===== config.mk =====
export PLATFORM = asap7
export DESIGN_NAME = uart_rx_ctrl
export DESIGN_NICKNAME = d
export VERILOG_FILES = /design/src/rtl/uart_pkg.sv /design/src/rtl/baudgen.sv /design/src/rtl/uart_rx_ctrl.sv
export SDC_FILE = /design/constraint.sdc
export NUM_CORES = 1
export LEC_CHECK = 0
export CORE_ASPECT_RATIO = 0.7
export CORE_UTILIZATION = 40
export CORNER = WC
export DETAILED_ROUTE_END_ITERATION = 8
export DONT_BUFFER_PORTS = 1
export GPL_TIMING_DRIVEN = 1
export PLACE_DENSITY = 0.68
export SLEW_MARGIN = 30
export SYNTH_ARGS = -nofsm -noshare
export SYNTH_HDL_FRONTEND = slang
export SYNTH_SLANG_ARGS = --single-unit

===== constraint.sdc =====
# times in ps, capacitances in fF
create_clock -name clk -period 1265 [get_ports clk]
set_input_delay 63.25 -clock clk [delete_from_list [all_inputs] [get_ports clk]]
set_output_delay 63.25 -clock clk [all_outputs]
set_load 2 [all_outputs]

===== src/rtl/uart_pkg.sv =====
// Shared UART definitions: controller state encoding and bit-timing helpers.
// Used by both the receive and transmit controllers.
package uart_pkg;

    typedef enum logic [1:0] {
        IDLE  = 2'd0,
        START = 2'd1,
        DATA  = 2'd2,
        STOP  = 2'd3
    } uart_state_e;

    // Clock cycles per bit period.
    function automatic int uart_div(input int clk_freq, input int baud);
        return clk_freq / baud;
    endfunction

    // Delay from a detected start edge to the start-bit mid-point.
    function automatic int uart_half(input int clk_freq, input int baud);
        return uart_div(clk_freq, baud) / 2;
    endfunction

endpackage


===== src/rtl/baudgen.sv =====
// Baud tick generator. The counter is held at zero while en is low, so the
// first tick lands exactly one bit period after en rises and every bit period
// after that.
module baudgen
    import uart_pkg::*;
#(
    parameter int clk_freq = 12000000,
    parameter int baud     = 115200
) (
    input  logic clk,
    input  logic rst,
    input  logic en,
    output logic baud_tick
);

    localparam int DIV   = uart_div(clk_freq, baud);
    localparam int CNT_W = (DIV > 2) ? $clog2(DIV) : 1;
    localparam logic [CNT_W-1:0] CNT_LAST = CNT_W'(DIV - 1);

    logic [CNT_W-1:0] cnt_q;
    logic [CNT_W-1:0] cnt_d;

    // Next count: cleared while disabled, wraps after the last cycle of a bit.
    always_comb begin
        cnt_d = cnt_q;
        if (!en) begin
            cnt_d = '0;
        end else if (cnt_q == CNT_LAST) begin
            cnt_d = '0;
        end else begin
            cnt_d = cnt_q + CNT_W'(1);
        end
    end

    // Bit-period counter register.
    always_ff @(posedge clk or posedge rst) begin
        if (rst) begin
            cnt_q <= '0;
        end else begin
            cnt_q <= cnt_d;
        end
    end

    assign baud_tick = en && (cnt_q == CNT_LAST);

endmodule


===== src/rtl/uart_rx_ctrl.sv =====
// 8N1 UART receive controller, LSB first. Finds the start-bit mid-point with
// a half-bit counter, then enables the baud generator so each tick falls
// mid-bit. Good bytes are presented on data with a one-cycle data_valid;
// frames with a low stop bit only pulse frame_err and leave data untouched.
module uart_rx_ctrl
    import uart_pkg::*;
#(
    parameter int clk_freq = 12000000,
    parameter int baud     = 115200
) (
    input  logic       clk,
    input  logic       rst,
    input  logic       rx,
    output logic [7:0] data,
    output logic       data_valid,
    output logic       frame_err,
    output logic       busy
);

    localparam int DIV    = uart_div(clk_freq, baud);
    localparam int HALF   = uart_half(clk_freq, baud);
    localparam int HALF_W = $clog2(HALF + 1);
    localparam logic [HALF_W-1:0] HALF_CNT = HALF_W'(HALF);

    logic              rx_sync1_q;
    logic              rx_s_q;
    logic              rx_prev_q;
    uart_state_e       state_q, state_d;
    logic [HALF_W-1:0] half_cnt_q, half_cnt_d;
    logic [3:0]        bitcnt_q, bitcnt_d;
    logic [7:0]        data_sr_q, data_sr_d;
    logic [7:0]        data_q, data_d;
    logic              data_valid_q, data_valid_d;
    logic              frame_err_q, frame_err_d;
    logic              en_q, en_d;
    logic              baud_tick;
    logic              start_det;

    baudgen #(
        .clk_freq(clk_freq),
        .baud    (baud)
    ) u_baudgen (
        .clk      (clk),
        .rst      (rst),
        .en       (en_q),
        .baud_tick(baud_tick)
    );

    // Two-flop synchroniser plus one history flop for falling-edge detection;
    // all load 1 (idle line) on reset.
    always_ff @(posedge clk or posedge rst) begin
        if (rst) begin
            rx_sync1_q <= 1'b1;
            rx_s_q     <= 1'b1;
            rx_prev_q  <= 1'b1;
        end else begin
            rx_sync1_q <= rx;
            rx_s_q     <= rx_sync1_q;
            rx_prev_q  <= rx_s_q;
        end
    end

    assign start_det = rx_prev_q && !rx_s_q;

    // Receive FSM: next state, shift register, and output pulses.
    always_comb begin
        state_d      = state_q;
        half_cnt_d   = half_cnt_q;
        bitcnt_d     = bitcnt_q;
        data_sr_d    = data_sr_q;
        data_d       = data_q;
        data_valid_d = 1'b0;
        frame_err_d  = 1'b0;
        case (state_q)
            IDLE: begin
                if (start_det) begin
                    state_d    = START;
                    half_cnt_d = '0;
                end
            end
            START: begin
                if (half_cnt_q == HALF_CNT) begin
                    // A high line at the start-bit mid-point was only a glitch.
                    if (rx_s_q) begin
                        state_d = IDLE;
                    end else begin
                        state_d  = DATA;
                        bitcnt_d = '0;
                    end
                end else begin
                    half_cnt_d = half_cnt_q + HALF_W'(1);
                end
            end
            DATA: begin
                if (baud_tick) begin
                    data_sr_d = {rx_s_q, data_sr_q[7:1]};
                    bitcnt_d  = bitcnt_q + 4'd1;
                    if (bitcnt_q == 4'd7) begin
                        state_d = STOP;
                    end
                end
            end
            STOP: begin
                if (baud_tick) begin
                    if (rx_s_q) begin
                        data_d       = data_sr_q;
                        data_valid_d = 1'b1;
                    end else begin
                        frame_err_d = 1'b1;
                    end
                    state_d = IDLE;
                end
            end
            default: state_d = IDLE;
        endcase
        en_d = (state_d == DATA) || (state_d == STOP);
    end

    // FSM and datapath registers.
    always_ff @(posedge clk or posedge rst) begin
        if (rst) begin
            state_q      <= IDLE;
            half_cnt_q   <= '0;
            bitcnt_q     <= '0;
            data_sr_q    <= '0;
            data_q       <= '0;
            data_valid_q <= 1'b0;
            frame_err_q  <= 1'b0;
            en_q         <= 1'b0;
        end else begin
            state_q      <= state_d;
            half_cnt_q   <= half_cnt_d;
            bitcnt_q     <= bitcnt_d;
            data_sr_q    <= data_sr_d;
            data_q       <= data_d;
            data_valid_q <= data_valid_d;
            frame_err_q  <= frame_err_d;
            en_q         <= en_d;
        end
    end

    assign data       = data_q;
    assign data_valid = data_valid_q;
    assign frame_err  = frame_err_q;
    // The FSM is already back in IDLE during the pulse cycle, so the pulses
    // keep busy high through the end of the frame.
    assign busy       = (state_q != IDLE) || data_valid_q || frame_err_q;

endmodule


==> results by group, run 1 <==
Power
  – PD cells: roughly 2100 mW/mm^2
  – Overall Power: between 0.07 and 0.08 mW
  – Leakage power: just over 300 nW
  – Max IR drop VDD: ~0.88 mV

Global routing
  – Grt total ovfl: 0
  – All-Layer GR Usage: 0.0534
  – First-pass GRT wire length: 791 um
  – Vias in the first global route: ~1,700
  – Largest net degree at the start of global routing: 27

Setup path
  – Reg-to-reg endpoint: state_q[0]
  – Critical R2R Launch: en_q
  – WP data arrival: just over 600 ps
  – Critical path capture point type: flop
  – Startpoint Class: flop
  – Max incr delay on CP: about 180 ps
  – Flop-to-flop setup slack: approximately 730 ps
  – Critical path's top delay family: simple AND/OR/NAND/NOR gates
  – Crit path kind: reg2reg
  – R2r worst-path depth: 4
  – CP Max Fanout: 16
  – CP max stage cell: DFFASRHQNx1
  – Worst EP required: 1346 ps
  – Worst path bufs/invs: 1
  – Crit path cell chain: INVx1 > NAND2x1 > NOR2x2 > AO221x2

Clock network
  – CTS max path bufs: 2
  – Htree depth: 2
  – Setup Fix Bufs, Post-CTS: 0
  – Clock Sinks: 40
  – Root Buffer: BUFx2
  – Total CTS buffers: 5
  – TritonCTS clock tree: built
  – Post-cts sizing count: 0
  – Hold Buf Count CTS: 5
  – Worst-path clk slew: about 54 ps
  – Clock latency on the worst-skew pair: ~80 ps

Route
  – DRC violations left: 0
  – Pre-antenna DRT Iters: 4
  – Vias per cell: approximately 6.3
  – Highest metal used: M5
  – M3 wire length: 189 um
  – Drt wl/cell: ~1.6 um
  – Wirelength, routed: ~460 um
  – WL M2: 217 um
  – Via count: 1,851
  – DR WL M4: 38 um
  – DRT iter0 DRCs: 49
  – Final ANT Viol Nets: 0

STA
  – Final setup violation count: 0
  – Min Hold Slack: 26.8 ps
  – Worst-Margin Slew: approximately 200 ps
  – Fin crit period: approximately 530 ps
  – Setup TNS: 0 ps
  – Fin. max-slew vios: 0
  – Fin. Hold Viols: 0
  – Relative slew slack: 0.376
  – Period utilization: 0.421
  – Unrepaired setup endpoints after global routing: false
  – Fmax: around 1900 MHz
  – Clock Skew: ~8.6 ps

Synthesis
  – Proportion of netlist area held by the largest area contributor: 0.515
  – Post-synthesis sequential area ratio: 0.515
  – Synth area leaders: DFFASRHQNx1, AOI21x1, OA21x2
  – Syn Inst Count: approximately 200
  – Number of distinct library cells after synthesis: 31
  – Synth cell count leaders: DFFASRHQNx1, INVx1, AOI21x1
  – XOR/XNOR share of the synthesized area: 0.0218
  – Syn. warnings: 1
  – Main combinational cell family by area after synthesis: simple AND/OR/NAND/NOR gates
  – Post-synthesis adder-cell area fraction: 0
  – Post-synthesis cell area: roughly 30 sq um
  – Compound-Gate Fraction of Synth Area: 0.182
  – Predominant post-synthesis flop cell: DFFASRHQNx1
  – Most numerous cell in the Yosys netlist: DFFASRHQNx1
  – Simple logic cell fraction of the synthesized area: 0.207
  – Post-synth ARST share: 1.00
  – Synth area leader: DFFASRHQNx1
  – Syn Area/Cell: around 0.15 sq um
  – Seq cells post-synth: 40

Cells and area
  – Antenna diode count: 0
  – Layout area overhead: 13.4%
  – Finished Cell Area: 33.4 sq um
  – Final Instance Count excl. Fillers: ~290
  – Nets: between 200 and 250
  – Layout cell share with drive strength beyond 1: 0.246
  – # fillers: between 300 and 400

Run status
  – Status: complete, no violations

Placed design
  – Dpl cells: roughly 280
  – Gpl congestion: approximately 0.54
  – I/O Buffers: 0
  – Post-DP HPWL: between 300 and 400 um
  – Placed Area: 31.9 sq um

Die
  – Starting density of the core: 0.411
  – Die Y: 9.18 um
  – Row Count: 26
  – Die footprint: 113 sq um
  – Die X: 12.3 um
  – Ports: 14
  – CORE AREA: ~72 sq um

Job
  – Max Cap Viol: 0

Worst hold path
  – HP Class: in2async
per-stage QoR:
stage                     utilization  setup WS (ps)
final                           0.466            732
after global routing            0.466            709
after CTS                       0.464            730
after detailed placement        0.446            733
after global placement          0.446            746
after floorplan                     -            839
power breakdown:
group | total [mW] | switching, mW | internal [mW] | leakage, nW
clock network | 0.0196 | 0.00918 | 0.0104 | 16.5
registers | 0.0293 | 0.00539 | 0.0239 | 78.6
logic | 0.0212 | 0.00982 | 0.0112 | 213
cells in the final DEF (no fill, tap or decap), drive strengths merged, types with 2 or more instances in the layout:
| master | netlist | final |
|---|---|---|
| AND2 | 14 | 14 |
| AND3 | 8 | 8 |
| AND4 | 3 | 3 |
| AO21 | 4 | 4 |
| AO22 | 2 | 2 |
| AO32 | 3 | 3 |
| AOI21 | 16 | 16 |
| BUF | 10 | 16 |
| DFFASRHQN | 40 | 40 |
| INV | 30 | 30 |
| NAND2 | 6 | 6 |
| NOR2 | 5 | 5 |
| NOR3 | 2 | 2 |
| OA21 | 14 | 14 |
| OAI21 | 2 | 2 |
| OR2 | 4 | 4 |
| OR3 | 10 | 10 |
| OR4 | 7 | 7 |
| OR5 | 4 | 4 |
| TIEHI | 1 | 40 |
| XOR2 | 4 | 4 |
how the worst max path moves through the flow:
stage                  startpoint           to  depth (start not counted)
5_1_grt                      en_q   state_q[0]                          4
4_1_cts                      en_q  bitcnt_q[1]                          4
3_5_place_dp                 en_q   state_q[0]                          4
6_report                     en_q   state_q[0]                          4
2_1_floorplan  u_baudgen.cnt_q[0]  bitcnt_q[1]                          6
3_3_place_gp                 en_q   state_q[0]                          4
cell families (layout without fill, tap and decap cells):
kind of cell           after synthesis  after routing
AND/OR/NAND/NOR                     64             64
AO/OA/AOI/OAI                       46             46
flip-flops                          40             40
other                                1             40
XOR/XNOR                             4              4
buffers and inverters               40             46
worst register-to-register path, stage delays in order (launching register included):
cell and delay [ps]:
DFFASRHQNx1 178, INVx1 98, NAND2x1 110, NOR2x2 82, AO221x2 67
sequential cells by signal, indices dropped and copies added (netlist names):
name             count
rx_s_q               1
state_q              1
data_valid           1
bitcnt_q             4
data                 8
frame_err            1
rx_prev_q            1
rx_sync1_q           1
data_sr_q            8
half_cnt_q           6
en_q                 1
u_baudgen.cnt_q      7
per-layer routing:
| layer | vias to the layer above | track usage |
|---|---|---|
| M7 | - | 0 |
| M6 | 0 | 0 |
| M5 | 0 | 0.0162 |
| M4 | 15 | 0.0179 |
| M3 | 92 | 0.0877 |
| M2 | 1038 | 0.142 |
| M1 | 706 | - |
layout make-up:
class                      instances  area, sq um  share of cell area
sequential                        40         15.2               0.454
multi-input combinational        114         12.1               0.362
tie                               40         1.75              0.0524
tap                               52         1.52              0.0454
inverter                          30         1.34              0.0402
clock buffer                       8        0.948              0.0284
timing repair buffer               8        0.583              0.0175
Power figures use the tool's default switching activity.
==> inputs of run 2 (changes only) <==
PLACE_DENSITY = 0.7   (was 0.68)
clock period = 475 ps   (was 1265 ps; I/O delays follow)
==> results by group, run 2 (synthesis gave the netlist of run 1 again) <==
Cells and area
  – Antenna diode count: 0
  – # fillers: ~360
  – Layout area overhead: 14.4%
  – Layout Utilization: 0.471
  – Most frequent cells in the layout: DFFASRHQNx1, TIEHIx1, INVx1
  – Layout cell share with drive strength beyond 1: 0.270
  – Nets: 250
  – Final Instance Count excl. Fillers: 300

Global routing
  – Vias in the first global route: 1,763
  – Grt total ovfl: 0
  – First-pass GRT wire length: around 800 um
  – All-Layer GR Usage: 0.0565
  – Largest net degree at the start of global routing: 24

STA
  – Min Hold Slack: 14.4 ps
  – Fin crit period: ~440 ps
  – Final setup violation count: 0
  – Worst-Margin Slew: 162 ps
  – Relative slew slack: 0.495
  – Final setup margin: 33.5 ps
  – Period utilization: 0.930
  – Setup TNS: 0 ps
  – Fin. Hold Viols: 0
  – Fmax: 2260 MHz
  – Clock Skew: just over 8 ps
  – Unrepaired setup endpoints after global routing: false
  – Fin. max-slew vios: 0

Worst hold path
  – HP Class: in2reg

Power
  – Leakage power: approximately 310 nW
  – Max IR drop VDD: around 2.6 mV
  – PD cells: roughly 5300 mW/mm^2

Route
  – DRC violations left: 0
  – Final ANT Viol Nets: 0
  – DRT iter0 DRCs: 70
  – Wirelength, routed: between 400 and 500 um
  – Pre-antenna DRT Iters: 4
  – Vias per cell: about 6.6
  – Drt wl/cell: approximately 1.6 um
  – Via count: 1,967

Setup path
  – Worst path bufs/invs: 0
  – Critical path capture point type: flop
  – WP data arrival: a little over 500 ps
  – Crit path kind: reg2reg
  – Crit path cell chain: OR3x1 > OR5x1 > NOR3x1 > AOI21x1
  – Startpoint Class: flop
  – CP Max Fanout: 8
  – CP max stage cell: DFFASRHQNx1
  – Critical path's top delay family: simple AND/OR/NAND/NOR gates
  – Max incr delay on CP: 128 ps
  – Worst EP required: 547 ps

Clock network
  – CTS max path bufs: 2
  – Clock latency on the worst-skew pair: slightly below 80 ps
  – Worst-path clk slew: around 54 ps
  – Htree depth: 2
  – Root Buffer: BUFx2
  – Clock Sinks: 40
  – TritonCTS clock tree: built
  – Total CTS buffers: 5

Placed design
  – Gpl congestion: just over 0.5
  – Place WS: ~48 ps
  – Dpl cells: 283
  – Post-DP HPWL: 355 um
  – I/O Buffers: 0

Die
  – Die footprint: 113 sq um
  – Starting density of the core: 0.411
  – Die X: 12.3 um
  – Ports: 14
  – CORE AREA: approximately 72 sq um
  – Row Count: 26
  – Die Y: 9.18 um

Job
  – Max Cap Viol: 0

Run status
  – Status: complete, no violations
-- run 2: cell count changes in the layout (fill, tap and decap cells not counted) --
cell,delta
BUFx2,+10
BUFx10,-2
-- run 2: per-stage QoR --
step | area, sq um | total power [mW]
floorplan | 31.2 | 0.128
global placement | 32.4 | 0.136
detailed placement | 32.4 | 0.137
CTS | 33.7 | 0.178
global route | 33.7 | 0.185
finish | 33.7 | 0.178
-- run 2: worst register-to-register path, stage delays in order, from the launching register on --
cell and delay (ps):
DFFASRHQNx1 128, OR3x1 69, OR5x1 115, NOR3x1 88, AOI21x1 34
-- run 2: path summary, 6_finish.rpt --
path                                     from            endpoint  slack [ps]  cells after the start
min in group asynchronous                 rst           rx_prev_q          22                      5
hold reg to reg                    rx_sync1_q              rx_s_q          68                      1
max in group asynchronous                 rst  u_baudgen.cnt_q[3]         371                      5
hold / removal                             rx          rx_sync1_q          14                      4
setup / recovery           u_baudgen.cnt_q[1]             data[5]          33                      4
setup reg to reg           u_baudgen.cnt_q[1]             data[5]          33                      4
-- run 2: cell type report --
class                           count  area, sq um  share of cell area
Inverter                           30         1.34              0.0398
Tie cell                           40         1.75              0.0519
Multi-Input combinational cell    114         12.1               0.359
Clock buffer                        8        0.685              0.0203
Sequential cell                    40         15.2               0.450
Timing Repair Buffer               16         1.17              0.0346
Tap cell                           52         1.52              0.0450
-- run 2: what timing repair did --
action,in CTS,in global routing
hold buffers,9,0
setup buffers,0,0
setup endpoints to repair,0,0
hold endpoints to repair,27,0
gates resized for setup,0,0
-- run 2: metal layers --
layer,global-route usage,up-vias,wire [um]
M7,0,-,0
M6,0,0,2
M5,0.0162,3,10
M4,0.0200,13,54
M3,0.0861,134,200
M2,0.158,1095,223
M1,-,722,-
-- run 2: where the power goes --
| part | total (mW) | internal [mW] | switching [mW] |
|---|---|---|---|
| Clock | 0.0411 | 0.0171 | 0.0240 |
| Combinational | 0.0624 | 0.0312 | 0.0310 |
| Sequential | 0.0740 | 0.0635 | 0.0104 |
| Total | 0.178 | 0.112 | 0.0654 |
==> inputs of run 3 (changes only) <==
CORE_UTILIZATION = 39   (was 40)
PLACE_DENSITY = 0.69   (was 0.7)
==> results by group, run 3 (synthesis gave the netlist of run 1 again) <==
Global routing
  – All-Layer GR Usage: 0.0577
  – Grt total ovfl: 0
  – Largest net degree at the start of global routing: 22
  – First-pass GRT wire length: 846 um
  – Vias in the first global route: 1,831

Setup path
  – Max incr delay on CP: about 130 ps
  – WP data arrival: around 480 ps
  – CP max stage cell: DFFASRHQNx1
  – Critical R2R Launch: u_baudgen.cnt_q[1]
  – CP Max Fanout: 9
  – Worst path bufs/invs: 0
  – Flop-to-flop setup slack: roughly 46 ps
  – Critical path capture point type: flop
  – Crit path kind: reg2reg
  – R2r worst-path depth: 4
  – Worst EP required: 524 ps
  – Startpoint Class: flop
  – Crit path cell chain: OR4x1 > OR5x1 > AND2x2 > AOI21x1
  – Worst path depth: 4
  – Reg-to-reg endpoint: data[0]
  – Critical path's top delay family: simple AND/OR/NAND/NOR gates

Placed design
  – Post-DP HPWL: 369 um
  – I/O Buffers: 0
  – Gpl congestion: about 0.55

Power
  – Net Sw Frac: 0.364
  – Psw: between 0.06 and 0.07 mW
  – PD cells: approximately 5400 mW/mm^2
  – Clk pwr share: 0.248
  – Comb pwr share: 0.350
  – Max IR drop VDD: 3.18 mV
  – Internal: ~0.12 mW
  – Sequential Power Share: 0.402
  – Leakage power: 318 nW

STA
  – Min Hold Slack: between 10 and 15 ps
  – Unrepaired setup endpoints after global routing: false
  – Period utilization: 0.904
  – Final setup violation count: 0
  – Fmax: between 2000 and 2500 MHz
  – Setup TNS: 0 ps
  – Fin. Hold Viols: 0
  – Fin. max-slew vios: 0
  – Fin crit period: 429 ps
  – Worst-Margin Slew: about 150 ps
  – Relative slew slack: 0.533
  – Clock Skew: around 8 ps

Cells and area
  – Nets: about 250
  – Antenna diode count: 0
  – Most frequent cells in the layout: DFFASRHQNx1, TIEHIx1, INVx1
  – Layout cell share with drive strength beyond 1: 0.273
  – # fillers: 382
  – Layout area overhead: 15.0%

Route
  – DRT iter0 DRCs: 47
  – Drt wl/cell: ~1.7 um
  – Via count: about 1,900
  – Wirelength, routed: between 500 and 600 um
  – Vias per cell: around 6.3
  – DRC violations left: 0
  – Pre-antenna DRT Iters: 3
  – Final ANT Viol Nets: 0

Die
  – Die X: ~12 um
  – CORE AREA: between 70 and 80 sq um
  – Row Count: 26
  – Ports: 14
  – Die footprint: roughly 110 sq um
  – Starting density of the core: 0.407
  – Die Y: slightly above 9 um

Job
  – Max Cap Viol: 0

Clock network
  – TritonCTS clock tree: built
  – Total CTS buffers: 5
  – Root Buffer: BUFx2
  – Worst-path clk slew: 56 ps
  – CTS max path bufs: 2
  – Clock latency on the worst-skew pair: between 80 and 90 ps
  – Post-cts sizing count: 0
  – Hold Buf Count CTS: 9
  – Htree depth: 2
  – Setup Fix Bufs, Post-CTS: 0
  – Clock Sinks: 40

Worst hold path
  – HP Start: rx
  – Hold Crit Depth: 4
  – Min-Delay Endpoint: rx_sync1_q
  – HP Class: in2reg

Run status
  – Status: complete, no violations
## run 3: cell count changes in the layout (fill, tap and decap cells not counted), sizes merged
cell,change
INV,+1
## run 3: cell type report
| type | count | area, sq um | share of cell area |
|---|---|---|---|
| clock inverter | 1 | 0.0729 | 0.00215 |
| inverter | 30 | 1.34 | 0.0396 |
| timing repair buffer | 17 | 1.24 | 0.0366 |
| clock buffer | 7 | 0.714 | 0.0211 |
| tap | 52 | 1.52 | 0.0447 |
| sequential | 40 | 15.2 | 0.447 |
| multi-input combinational | 114 | 12.1 | 0.357 |
| tie | 40 | 1.75 | 0.0516 |
## run 3: stage by stage
step / utilization / cells / total power, mW / worst slack (ps) / area (sq um)
2_1_floorplan: - / 234 / 0.128 / 49.3 / 31.2
5_1_grt: 0.468 / 301 / 0.190 / 35.0 / 33.9
3_5_place_dp: 0.448 / 284 / 0.138 / 49.9 / 32.5
6_report: 0.468 / 301 / 0.182 / 45.7 / 33.9
4_1_cts: 0.468 / 301 / 0.183 / 45.0 / 33.9
3_3_place_gp: 0.448 / 284 / 0.137 / 59.6 / 32.5
## run 3: power groups by stage
stage	logic, mW	clock network, mW	registers (mW)
after floorplan	0.0542	0	0.0741
after global placement	0.0623	0	0.0751
after detailed placement	0.0626	0	0.0752
after CTS	0.0640	0.0458	0.0734
after global routing	0.0672	0.0483	0.0744
final	0.0639	0.0453	0.0733
## run 3: layer usage
metal  wire, um  part of all wire  vias to the layer above  track usage
M4           57              0.11                       12       0.0222
M7            0                 0                        -            0
M2          226              0.45                     1055        0.154
M6            0                 0                        0            0
M3          208              0.41                       96       0.0935
M5            9             0.018                        0       0.0174
M1            -                 -                      724            -
## run 3: how the worst max path moves through the flow
| stage | from | end | slack, ps |
|---|---|---|---|
| finish | u_baudgen.cnt_q[1] | data[0] | 46 |
| CTS | u_baudgen.cnt_q[1] | data[7] | 45 |
| floorplan | u_baudgen.cnt_q[0] | bitcnt_q[1] | 49 |
| global route | u_baudgen.cnt_q[1] | data[7] | 35 |
| global placement | u_baudgen.cnt_q[1] | data[0] | 60 |
| detailed placement | u_baudgen.cnt_q[1] | data[0] | 50 |
## run 3: worst register-to-register path: stages, from the launching register on
cell and delay, ps:
DFFASRHQNx1 127, OR4x1 83, OR5x1 115, AND2x2 54, AOI21x1 20
